**config.mk**
```make
export PLATFORM = asap7
export DESIGN_NAME = ft600_rx_deframer
export DESIGN_NICKNAME = d
export VERILOG_FILES = /design/src/rtl/ft600_rx_deframer.sv
export SDC_FILE = /design/constraint.sdc
export NUM_CORES = 1
export LEC_CHECK = 0
export BUFFER_PORTS_ARGS = -buffer_cell BUFx4_ASAP7_75t_R
export CAP_MARGIN = 40
export CELL_PAD_IN_SITES_DETAIL_PLACEMENT = 0
export CELL_PAD_IN_SITES_GLOBAL_PLACEMENT = 1
export CORE_ASPECT_RATIO = 1.4
export CORE_MARGIN = 2.5
export CORE_UTILIZATION = 40
export CORNER = BC
export DETAILED_ROUTE_END_ITERATION = 8
export PLACE_DENSITY = 0.76
export SYNTH_ARGS = -nofsm -noshare
export SYNTH_HDL_FRONTEND = slang
export SYNTH_SLANG_ARGS = --single-unit
```
**constraint.sdc**
```tcl
# times in ps, capacitances in fF
create_clock -name CLK -period 370 [get_ports CLK]
set_clock_uncertainty 5 [all_clocks]
set_input_delay 18.5 -clock CLK [delete_from_list [all_inputs] [get_ports CLK]]
set_output_delay 18.5 -clock CLK [all_outputs]
set_load 2 [all_outputs]
```
**src/rtl/ft600_rx_deframer.sv**
```systemverilog
// Receive deframer behind the FT600 bus interface: word FIFO with read throttle,
// then a header/body splitter that turns length-prefixed packets into a valid/ready stream.

module ft600_rx_fifo #(
    parameter int DEPTH = 16,
    parameter int SKID  = 4,
    localparam int AW   = $clog2(DEPTH)
) (
    input  logic        CLK,
    input  logic        nRST,
    input  logic        push_req,
    input  logic [15:0] push_data,
    input  logic        pop,
    output logic [15:0] head,
    output logic        empty,
    output logic        full,
    output logic        throttle
);

    localparam logic [AW:0] DEPTH_C = (AW + 1)'(DEPTH);
    localparam logic [AW:0] SKID_C  = (AW + 1)'(SKID);

    logic [15:0]   mem [DEPTH];
    logic [AW-1:0] wr_ptr;
    logic [AW-1:0] rd_ptr;
    logic [AW:0]   count;
    logic          push_ok;
    logic          pop_ok;

    assign empty    = (count == '0);
    assign full     = (count == DEPTH_C);
    // A full FIFO refuses the word even if a pop frees a slot in the same cycle.
    assign push_ok  = push_req && !full;
    assign pop_ok   = pop && !empty;
    assign head     = mem[rd_ptr];
    assign throttle = (DEPTH_C - count) <= SKID_C;

    always_ff @(posedge CLK) begin
        if (!nRST) begin
            wr_ptr <= '0;
            rd_ptr <= '0;
            count  <= '0;
        end else begin
            if (push_ok) begin
                wr_ptr <= wr_ptr + 1'b1;
            end
            if (pop_ok) begin
                rd_ptr <= rd_ptr + 1'b1;
            end
            case ({push_ok, pop_ok})
                2'b10:   count <= count + 1'b1;
                2'b01:   count <= count - 1'b1;
                default: count <= count;
            endcase
        end
    end

    always_ff @(posedge CLK) begin
        if (nRST && push_ok) begin
            mem[wr_ptr] <= push_data;
        end
    end

endmodule

// state  | meaning
// HEADER | waiting for a length word; zero lengths are counted and skipped
// BODY   | forwarding 'remaining' payload words to the consumer
module ft600_rx_deframer #(
    parameter int DEPTH = 16,
    parameter int SKID  = 4
) (
    input  logic        CLK,
    input  logic        nRST,
    input  logic        in_valid,
    input  logic [15:0] in_data,
    output logic        in_throttle,
    output logic        out_valid,
    output logic [15:0] out_data,
    output logic        out_last,
    input  logic        out_ready,
    output logic        overflow,
    output logic [7:0]  zero_len_cnt,
    output logic [15:0] pkt_cnt
);

    localparam logic [0:0] HEADER = 1'b0;
    localparam logic [0:0] BODY   = 1'b1;

    logic [0:0]  state;
    logic [15:0] remaining;
    logic [15:0] head;
    logic        empty;
    logic        full;
    logic        fifo_pop;

    ft600_rx_fifo #(
        .DEPTH (DEPTH),
        .SKID  (SKID)
    ) u_fifo (
        .CLK       (CLK),
        .nRST      (nRST),
        .push_req  (in_valid),
        .push_data (in_data),
        .pop       (fifo_pop),
        .head      (head),
        .empty     (empty),
        .full      (full),
        .throttle  (in_throttle)
    );

    assign out_valid = (state == BODY) && !empty;
    // Data is zeroed while idle so stale RAM contents never show on the bus.
    assign out_data  = out_valid ? head : 16'h0000;
    assign out_last  = out_valid && (remaining == 16'd1);
    assign fifo_pop  = (state == HEADER) ? !empty : (out_valid && out_ready);

    always_ff @(posedge CLK) begin
        if (!nRST) begin
            state        <= HEADER;
            remaining    <= 16'd0;
            overflow     <= 1'b0;
            zero_len_cnt <= 8'd0;
            pkt_cnt      <= 16'd0;
        end else begin
            if (in_valid && full) begin
                overflow <= 1'b1;
            end
            case (state)
                HEADER: begin
                    if (!empty) begin
                        if (head == 16'd0) begin
                            if (zero_len_cnt != 8'hFF) begin
                                zero_len_cnt <= zero_len_cnt + 1'b1;
                            end
                        end else begin
                            remaining <= head;
                            state     <= BODY;
                        end
                    end
                end
                BODY: begin
                    if (out_valid && out_ready) begin
                        remaining <= remaining - 1'b1;
                        if (remaining == 16'd1) begin
                            pkt_cnt <= pkt_cnt + 1'b1;
                            state   <= HEADER;
                        end
                    end
                end
                default: state <= HEADER;
            endcase
        end
    end

endmodule

```
==> results of run 1 <==
[cells by family after synthesis]
| group | share of synthesized area [%] |
|---|---|
| DFF | 41.9 |
| adders and majority gates | 0.0932 |
| buffers and inverters | 7.12 |
| AOI/OAI and AO/OA | 25.6 |
| and+or+nand+nor | 23.6 |
| xor gates and xnor gates | 1.62 |
[cell usage after synthesis]
master | count | area [µm²]
DFFHQNx1 | 315 | 91.9
NAND2x1 | 242 | 21.2
OA21x2 | 193 | 19.7
AO21x1 | 185 | 16.2
INVx1 | 122 | 5.34
AND2x2 | 114 | 9.97
BUFx2 | 112 | 8.16
NOR2x1 | 91 | 7.96
OA211x2 | 76 | 8.86
OR3x1 | 44 | 3.85
AND3x1 | 38 | 3.32
AO22x1 | 25 | 3.28
OAI21x1 | 22 | 2.57
XNOR2x2 | 18 | 2.89
OA33x2 | 16 | 2.33
AND4x1 | 11 | 1.12
BUFx3 | 11 | 0.962
OR2x2 | 11 | 0.962
OR4x1 | 11 | 1.12
AO221x1 | 8 | 1.17
OR5x1 | 8 | 0.933
AND5x1 | 6 | 0.700
AO32x1 | 5 | 0.583
AOI21x1 | 5 | 0.583
BUFx12f | 3 | 0.787
NAND3x1 | 3 | 0.481
OAI22x1 | 3 | 0.437
XOR2x2 | 3 | 0.481
BUFx6f | 2 | 0.292
AND3x2 | 1 | 0.102
AOI221x1 | 1 | 0.204
FAx1 | 1 | 0.204
INVx2 | 1 | 0.0583
OA31x2 | 1 | 0.219
XNOR2x1 | 1 | 0.175
[cells in the final DEF, fill, tap and decap left out, drive strengths merged, types with 5 or more instances in the layout]
master / netlist / routed
OR3: 44 / 44
AOI21: 5 / 5
AND5: 6 / 6
AND2: 114 / 114
AO32: 5 / 5
OAI21: 22 / 22
NAND2: 242 / 242
DFFHQN: 315 / 315
XNOR2: 19 / 19
AO221: 8 / 8
AO22: 25 / 25
AND4: 11 / 11
OR5: 8 / 8
OA33: 16 / 16
OA211: 76 / 76
BUF: 128 / 184
AO21: 185 / 185
OR2: 11 / 11
OA21: 193 / 193
INV: 123 / 124
NOR2: 91 / 91
OR4: 11 / 11
AND3: 39 / 39
[flip-flops by register name, indices dropped and copies added (netlist names), named ones only]
register	flops
pkt_cnt	16
overflow	1
u_fifo.rd_ptr	4
state	1
u_fifo.mem	256
u_fifo.wr_ptr	4
zero_len_cnt	8
remaining	16
u_fifo.count	5
[layer usage]
layer | GRT usage, % | vias to the layer above
M1 | - | 5868
M2 | 16.4 | 8307
M3 | 14.7 | 615
M4 | 1.34 | 57
M5 | 1.12 | 0
M6 | 0 | 0
M7 | 0 | -
[power by group through the flow]
stage          logic (W)  registers, W  clock network (W)
6_report         0.00205       0.00187            0.00103
3_3_place_gp     0.00202       0.00191                  0
4_1_cts          0.00204       0.00187            0.00104
3_5_place_dp     0.00202       0.00191                  0
5_1_grt          0.00213       0.00188            0.00107
2_1_floorplan    0.00175       0.00188                  0
[critical path, cell delays in order (launching register included)]
cell and delay [ps]:
DFFHQNx2 47, BUFx10 27, BUFx12f 22, AND2x2 26, AO21x1 15, AO22x1 19, AO221x1 26, OAI21x1 14
BUFx3 17, AND2x2 14, BUFx4 18
[final timing paths]
kind / from / to / depth (start not counted)
setup / recovery: flop / out_data[14] / 10
hold / removal: in_data[12] / u_fifo.mem[11][12]$_DFFE_PP_ / 4
setup reg to reg: flop / remaining[4]$_SDFFE_PN0P_ / 10
hold reg to reg: zero_len_cnt[7]$_SDFFE_PN0P_ / zero_len_cnt[7]$_SDFFE_PN0P_ / 1
[timing repair]
action                     in CTS  in global routing
gates resized for setup         0                  3
hold endpoints to repair      263                  0
hold buffers                   38                  0
setup endpoints to repair       0                  4
[stage by stage]
stage | power, W | cells
6_report | 0.00495 | 1969
5_1_grt | 0.00508 | 1969
4_1_cts | 0.00495 | 1969
3_5_place_dp | 0.00394 | 1900
3_3_place_gp | 0.00393 | 1900
2_1_floorplan | 0.00363 | 1709
[area by class of cell]
class                      instances  share of cell area, %
multi-input combinational       1143                   46.9
sequential                       315                   38.7
timing repair buffer             155                   6.35
inverter                         123                   2.27
tap                              202                   2.48
clock inverter                     2                  0.184
clock buffer                      29                   3.15
==> qor.csv, run 1 <==
stage;metric;value;unit
worst_setup_path;CP Class;reg2out;
timing;fin. max-slew vios;0;
worst_setup_path;CP max FO;55;
global_routing;total grt overflow;0;
timing;Fin Hold WS;6.73;ps
floorplanning;row count;101;
floorplanning;core area;537;µm²
outcome;status;finished clean;
global_routing;GR Util All Layers;6.97;%
worst_setup_path;crit path DAT;336;ps
routing;Top Layer Used;M5;
clocking;TritonCTS clock tree;built;
timing;post-layout worst setup margin;10.1;ps
hold_path;Hold Crit Class;in2reg;
floorplanning;Initial Utilization;40.7;%
finish;multi-input logic area;112;µm²
floorplanning;Die Wd;24.8;µm
routing;initial DRC count;340;
finish;ant diodes;0;
timing;setup violators final;0;
placed_design;DP Worst Slack;15.9;ps
placed_design;HPWL after DPL;3.24;mm
power;clock network fraction of total power;20.9;%
power;Max VDD drop;7.29;mV
power;leakage;161;nW
routing;vias;14847;
routing;routed wl M3;2.44;mm
clocking;clock latency at the later pin of the worst-skew pair;68;ps
timing;maximum clock rate;2780;MHz
routing;M4 WL;374;µm
finish;fin util;44.2;%
clocking;post-CTS setup repair buffer count;0;
floorplanning;io pins;64;
synthesis;flops & latches, synth;315;
global_routing;vias in the first global route;13287;
timing;Worst-Margin Slew;114;ps
finish;Layout area overhead;8.55;%
global_routing;largest net degree at the start of global routing;56;
synthesis;Syn Inst Count;1709;
routing;vias per cell;7.54;
timing;final hold vios;0;
timing;RSZ-0062 raised after global routing;no;
floorplanning;die height;32.7;µm
placed_design;gpl congestion;0.567;
timing;Fin Setup TNS;0;ps
clocking;CTS Root Cell;BUFx8;
synthesis;Post-Syn Area;219;µm²
synthesis;Mean Syn Cell Area;0.128;µm²
placed_design;PortBufs;63;
worst_setup_path;nature of the critical path endpoint;output pin;
clocking;clock slew at reported path FFs;16;ps
synthesis;number of synthesis warnings;1;
power;sw frac;31.9;%
synthesis;syn_nets;1730;
routing;First-pass DRT Iterations;4;
synthesis;synth unique cells;35;
power;NetSw;0.00158;W
finish;fin nets;1777;
routing;DRC;0;
worst_setup_path;required time worst endpoint;347;ps
worst_setup_path;crit path launch type;flop;
finish;# fillers;2704;
power;P_int;0.00337;W
timing;Final period util;97.3;%
clocking;H-tree lvl count;1;
power;pwr/cell area;20800;nW/µm²
routing;DR WL/cell;2.48;µm
power;combinational fraction of design power;41.4;%
power;Reg power frac;37.8;%
worst_setup_path;r2r setup slk;11;ps
timing;Slew headroom;64.4;%
routing;M2 wire length;1.97;mm
floorplanning;die area;810;µm²
routing;Final ANT Viol Nets;0;
finish;fraction of layout cells with a size suffix above 1;35.2;%
clocking;clock sink count;315;
clocking;Clock Path Buffers;3;
timing;Final min period;360;ps
run;maxcap violations;0;
global_routing;first-pass GRT wire length;7.38;mm
finish;design area;238;µm²
clocking;total CTS buffers;18;
finish;register area;91.9;µm²
routing;total wire length;4.89;mm
placed_design;DP Area;227;µm²
synthesis;Seq/Total Area, Yosys;41.9;%
No activity file was read; power rests on OpenSTA's default activity.
==> run 2: changes to the inputs <==
Settings changed: CELL_PAD_IN_SITES_DETAIL_PLACEMENT 0 to not set, CELL_PAD_IN_SITES_GLOBAL_PLACEMENT 1 to not set, CORE_MARGIN 2.5 to 1.2, PLACE_DENSITY 0.76 to 0.65, RECOVER_POWER set to 50.
==> qor.csv, run 2 (synthesis gave the netlist of run 1 again) <==
stage;metric;value;unit
timing;Fin Setup TNS;0;ps
timing;final hold vios;0;
run;maxcap violations;0;
power;NetSw;0.00158;W
clocking;CTS Root Cell;BUFx8;
finish;max reg flops;256;
power;Reg power frac;38.2;%
routing;initial DRC count;410;
power;Power, Total;0.00491;W
finish;Biggest register;u_fifo.mem;
finish;ant diodes;0;
global_routing;vias in the first global route;13301;
clocking;clock latency at the later pin of the worst-skew pair;68;ps
outcome;status;finished clean;
worst_setup_path;CP max FO;96;
routing;total wire length;4.87;mm
timing;setup violators final;0;
routing;vias per cell;7.56;
floorplanning;Initial Utilization;40.7;%
timing;maximum clock rate;2840;MHz
placed_design;HPWL after DPL;3.22;mm
floorplanning;die area;667;µm²
power;clock network fraction of total power;20.3;%
placed_design;placed insts;1902;
floorplanning;die height;30.1;µm
clocking;TritonCTS clock tree;built;
worst_setup_path;crit path launch type;flop;
timing;Final period util;95.3;%
finish;Layout Cells excl Fill;1971;
power;P_int;0.00333;W
clocking;total CTS buffers;18;
worst_setup_path;Largest stage delay, worst path;49;ps
hold_path;Hold Crit Class;in2reg;
worst_setup_path;CP delay by family, top;compound AO/OA/AOI/OAI gates;
worst_setup_path;CP Cell Sequence;BUFx24 -> OA211x2 -> OA33x2 -> AND2x2 -> OR4x1 -> OR5x1 -> BUFx3 -> OA31x2 -> OR2x2 -> OA211x2;
worst_setup_path;crit-path most repeated cell;OA211x2;
placed_design;PortBufs;63;
clocking;Clock Path Buffers;3;
placed_design;gpl congestion;0.589;
routing;First-pass DRT Iterations;4;
routing;DRC;0;
global_routing;total grt overflow;0;
power;sw frac;32.3;%
worst_setup_path;CP Buf/Inv Count;2;
power;pwr/cell area;20700;nW/µm²
routing;DR WL/cell;2.47;µm
finish;fin util;44.1;%
global_routing;largest net degree at the start of global routing;97;
clocking;clock slew at reported path FFs;13;ps
finish;Layout area overhead;8.31;%
worst_setup_path;CP Class;reg2reg;
timing;RSZ-0062 raised after global routing;no;
timing;Slew headroom;54.9;%
finish;most frequent cells in the layout;DFFHQNx1 (313), NAND2x1 (242), OA21x2 (193);
finish;# fillers;2612;
routing;Final ANT Viol Nets;0;
power;leakage;159;nW
floorplanning;row count;101;
worst_setup_path;required time worst endpoint;428;ps
timing;fin. max-slew vios;0;
finish;fraction of layout cells with a size suffix above 1;35.3;%
worst_setup_path;r2r setup slk;18;ps
timing;Fin Hold WS;3.65;ps
clocking;post-CTS setup repair buffer count;0;
global_routing;GR Util All Layers;8.56;%
power;combinational fraction of design power;41.5;%
worst_setup_path;Slowest-stage cell, CP;DFFHQNx2;
finish;biggest registers after layout;u_fifo.mem (256), pkt_cnt (16), remaining (16);
floorplanning;core area;537;µm²
floorplanning;io pins;64;
finish;commonest non-fill, non-tap cell in the layout;DFFHQNx1;
timing;Worst-Margin Slew;144;ps
power;Max VDD drop;7.46;mV
clocking;clock sink count;315;
routing;vias;14906;
timing;Final min period;352;ps
global_routing;first-pass GRT wire length;7.30;mm
clocking;H-tree lvl count;1;
floorplanning;Die Wd;22.2;µm
worst_setup_path;crit path DAT;411;ps
finish;fin nets;1779;
worst_setup_path;nature of the critical path endpoint;flop;
run 2: power groups by stage:
stage	sequential (W)	combinational [W]	clock, W
after floorplan	0.00188	0.00175	0
after global placement	0.00192	0.00201	0
after detailed placement	0.00192	0.00202	0
after CTS	0.00188	0.00204	0.00101
after global routing	0.00189	0.00211	0.00104
final	0.00188	0.00204	0.000996
run 2: final cells by class:
| cell class | instances | area (µm²) | share of cell area, % |
|---|---|---|---|
| Multi-Input combinational cell | 1143 | 112 | 47.0 |
| Sequential cell | 315 | 91.9 | 38.7 |
| Clock buffer | 27 | 6.93 | 2.92 |
| Tap cell | 202 | 5.89 | 2.48 |
| Inverter | 123 | 5.39 | 2.27 |
| Timing Repair Buffer | 157 | 14.7 | 6.21 |
| Clock inverter | 4 | 0.816 | 0.344 |
run 2: through the flow:
| stage | instance area, µm² | setup WS (ps) |
|---|---|---|
| finish | 237 | 17.5 |
| global route | 237 | 8.10 |
| CTS | 238 | 27.4 |
| detailed placement | 227 | 22.0 |
| global placement | 227 | 26.4 |
| floorplan | 219 | 42.1 |
run 2: worst min-delay path: stages:
cell	delay, ps
BUFx2	10
BUFx4	35
AND3x1	19
run 2: what timing repair did:
action,in CTS,in global routing
resized for setup,0,0
endpoints found under the hold margin,292,0
hold buffers,38,0
run 2: per-layer routing:
metal | part of all wire [%] | track usage [%] | wire length, µm
M2 | 38 | 18.9 | 1840
M6 | 0 | 0 | 0
M5 | 1.6 | 1.22 | 80
M3 | 54 | 19.7 | 2620
M4 | 6.8 | 1.19 | 333
M7 | 0 | 0 | 0
run 2: path summary, 6_finish.rpt:
| path | start | endpoint | cells after the start |
|---|---|---|---|
| worst max-delay path | flop | remaining[4]$_SDFFE_PN0P_ | 10 |
| worst min-delay path | nRST | pkt_cnt[3]$_SDFFE_PN0P_ | 3 |
| worst max register to register | flop | remaining[4]$_SDFFE_PN0P_ | 10 |
| worst min register to register | zero_len_cnt[7]$_SDFFE_PN0P_ | zero_len_cnt[7]$_SDFFE_PN0P_ | 1 |
==> run 3: changes to the inputs <==
Settings changed: CAP_MARGIN 40 to 30, CORE_UTILIZATION 40 to 26, PLACE_DENSITY 0.65 to 0.5.
==> qor.csv, run 3 (synthesis gave the netlist of run 1 again) <==
stage;metric;value;unit
worst_setup_path;crit path DAT;412;ps
clocking;H-tree lvl count;1;
finish;ant diodes;0;
worst_setup_path;r2r worst-path depth;10;
global_routing;M3 usage;13.7;%
hold_path;worst min-delay path startpoint;in_data[15];
finish;fin util;28.9;%
power;NetSw;0.00162;W
timing;maximum clock rate;2750;MHz
finish;fin nets;1794;
floorplanning;Die Wd;26.9;µm
global_routing;first-pass GRT wire length;7.77;mm
run;maxcap violations;0;
floorplanning;core area;832;µm²
placed_design;PortBufs;63;
floorplanning;row count;126;
power;sw frac;32.2;%
routing;First-pass DRT Iterations;4;
clocking;Clock Path Buffers;3;
finish;Biggest register;u_fifo.mem;
timing;Slew headroom;51.9;%
hold_path;hold depth;4;
global_routing;GR Util All Layers;6.13;%
hold_path;Hold Crit Class;in2reg;
finish;multi-input logic area;112;µm²
worst_setup_path;CP Class;reg2reg;
placed_design;HPWL after DPL;3.47;mm
clocking;post-CTS setup repair buffer count;0;
power;combinational fraction of design power;41.8;%
placed_design;gpl congestion;0.541;
routing;DRC;0;
floorplanning;Initial Utilization;26.3;%
clocking;clock latency at the later pin of the worst-skew pair;71;ps
finish;fraction of layout cells with a size suffix above 1;35.9;%
worst_setup_path;r2r setup slk;7;ps
routing;Final ANT Viol Nets;0;
global_routing;total grt overflow;0;
timing;Fin Setup TNS;0;ps
timing;post-layout worst setup margin;6.94;ps
timing;Worst-Margin Slew;154;ps
power;Max VDD drop;4.98;mV
worst_setup_path;nature of the critical path endpoint;flop;
finish;design area;241;µm²
routing;vias;14959;
power;clock network fraction of total power;20.8;%
placed_design;DP Worst Slack;4.84;ps
global_routing;largest net degree at the start of global routing;54;
timing;Final period util;98.1;%
finish;max reg flops;256;
power;Reg power frac;37.4;%
global_routing;vias in the first global route;13569;
timing;Final min period;363;ps
timing;Fin Hold WS;3.37;ps
clocking;clock sink count;315;
worst_setup_path;required time worst endpoint;419;ps
clocking;TritonCTS clock tree;built;
floorplanning;die height;36.7;µm
worst_setup_path;CP max FO;38;
timing;RSZ-0062 raised after global routing;no;
power;leakage;161;nW
timing;fin. max-slew vios;0;
finish;Layout area overhead;9.93;%
clocking;total CTS buffers;19;
placed_design;DP Area;230;µm²
clocking;clock slew at reported path FFs;16;ps
finish;register area;91.9;µm²
floorplanning;io pins;64;
finish;biggest registers after layout;u_fifo.mem (256), pkt_cnt (16), remaining (16);
global_routing;M4 Usage GRT;1.00;%
power;pwr/cell area;20900;nW/µm²
routing;initial DRC count;344;
routing;DR WL/cell;2.56;µm
finish;# fillers;3697;
timing;setup violators final;0;
hold_path;Worst Hold Path EP;u_fifo.mem[9][15]$_DFFE_PP_;
worst_setup_path;crit path launch type;flop;
worst_setup_path;Critical R2R Capture;zero_len_cnt[7]$_SDFFE_PN0P_;
power;P_int;0.00341;W
finish;most frequent cells in the layout;DFFHQNx1 (313), NAND2x1 (242), OA21x2 (193);
global_routing;GR Util M2;14.0;%
outcome;status;finished clean;
global_routing;busiest grt layer;M2;
routing;total wire length;5.21;mm
timing;final hold vios;0;
routing;vias per cell;7.34;
finish;commonest non-fill, non-tap cell in the layout;DFFHQNx1;
floorplanning;die area;989;µm²
clocking;CTS Root Cell;BUFx8;
run 3: cell types whose count changed in the layout (fill, tap and decap cells not counted), moves of 2 or more:
cell / before / now
BUFx6f: 10 / 15
BUFx3: 24 / 30
BUFx4f: 1 / 4
INVx6: 0 / 2
BUFx8: 3 / 5
run 3: final cells by class:
class / count / area share, %
multi-input combinational: 1143 / 46.3
clock buffer: 29 / 3.06
inverter: 123 / 2.25
clock inverter: 4 / 0.272
timing repair buffer: 171 / 6.86
tap: 252 / 3.05
sequential: 315 / 38.2
run 3: power groups by stage:
stage | Sequential (W) | Combinational, W | Clock, W
after CTS | 0.00188 | 0.00209 | 0.00106
after global routing | 0.00189 | 0.00219 | 0.00110
final | 0.00188 | 0.00210 | 0.00105
after global placement | 0.00192 | 0.00207 | 0
after floorplan | 0.00188 | 0.00175 | 0
after detailed placement | 0.00192 | 0.00207 | 0
run 3: worst max-delay path by stage:
stage / slack, ps / end / from / depth (start not counted)
2_1_floorplan: 42 / remaining[4]$_SDFFE_PN0P_ / flop / 12
3_3_place_gp: 4 / remaining[7]$_SDFFE_PN0P_ / flop / 13
3_5_place_dp: 5 / remaining[15]$_SDFFE_PN0P_ / flop / 12
4_1_cts: 4 / out_data[14] / flop / 10
5_1_grt: 0.3 / out_data[14] / flop / 10
6_report: 7 / zero_len_cnt[7]$_SDFFE_PN0P_ / flop / 10
run 3: worst max-delay path, stage by stage (launching register included):
cell and delay (ps):
DFFHQNx3 54, BUFx6f 23, OA211x2 37, OA33x2 35, AND2x2 19, OR4x1 25
OR5x2 50, OR3x1 27, BUFx6f 18, OR3x1 25, AOI21x1 10
run 3: repair_timing:
action / 4_1_cts / 5_1_grt
pin swaps: 0 / 1
gates cloned: 0 / 2
hold buffers: 41 / 0
endpoints found under the setup margin: 3 / 12
gates resized for setup: 2 / 6
hold endpoints to repair: 272 / 0
run 3: metal layers:
metal  vias to the layer above  wire length [µm]  share of wire [%]
M4                          46               280                5.4
M1                        5903                 -                  -
M6                           0                 0                  0
M3                         548              2720                 52
M5                           0                61                1.2
M7                           -                 0                  0
M2                        8462              2150                 41
run 3: through the flow:
stage          std cells  total power (W)
4_1_cts             2035          0.00504
5_1_grt             2037          0.00518
3_5_place_dp        1961          0.00400
6_report            2037          0.00503
3_3_place_gp        1961          0.00400
2_1_floorplan       1709          0.00363
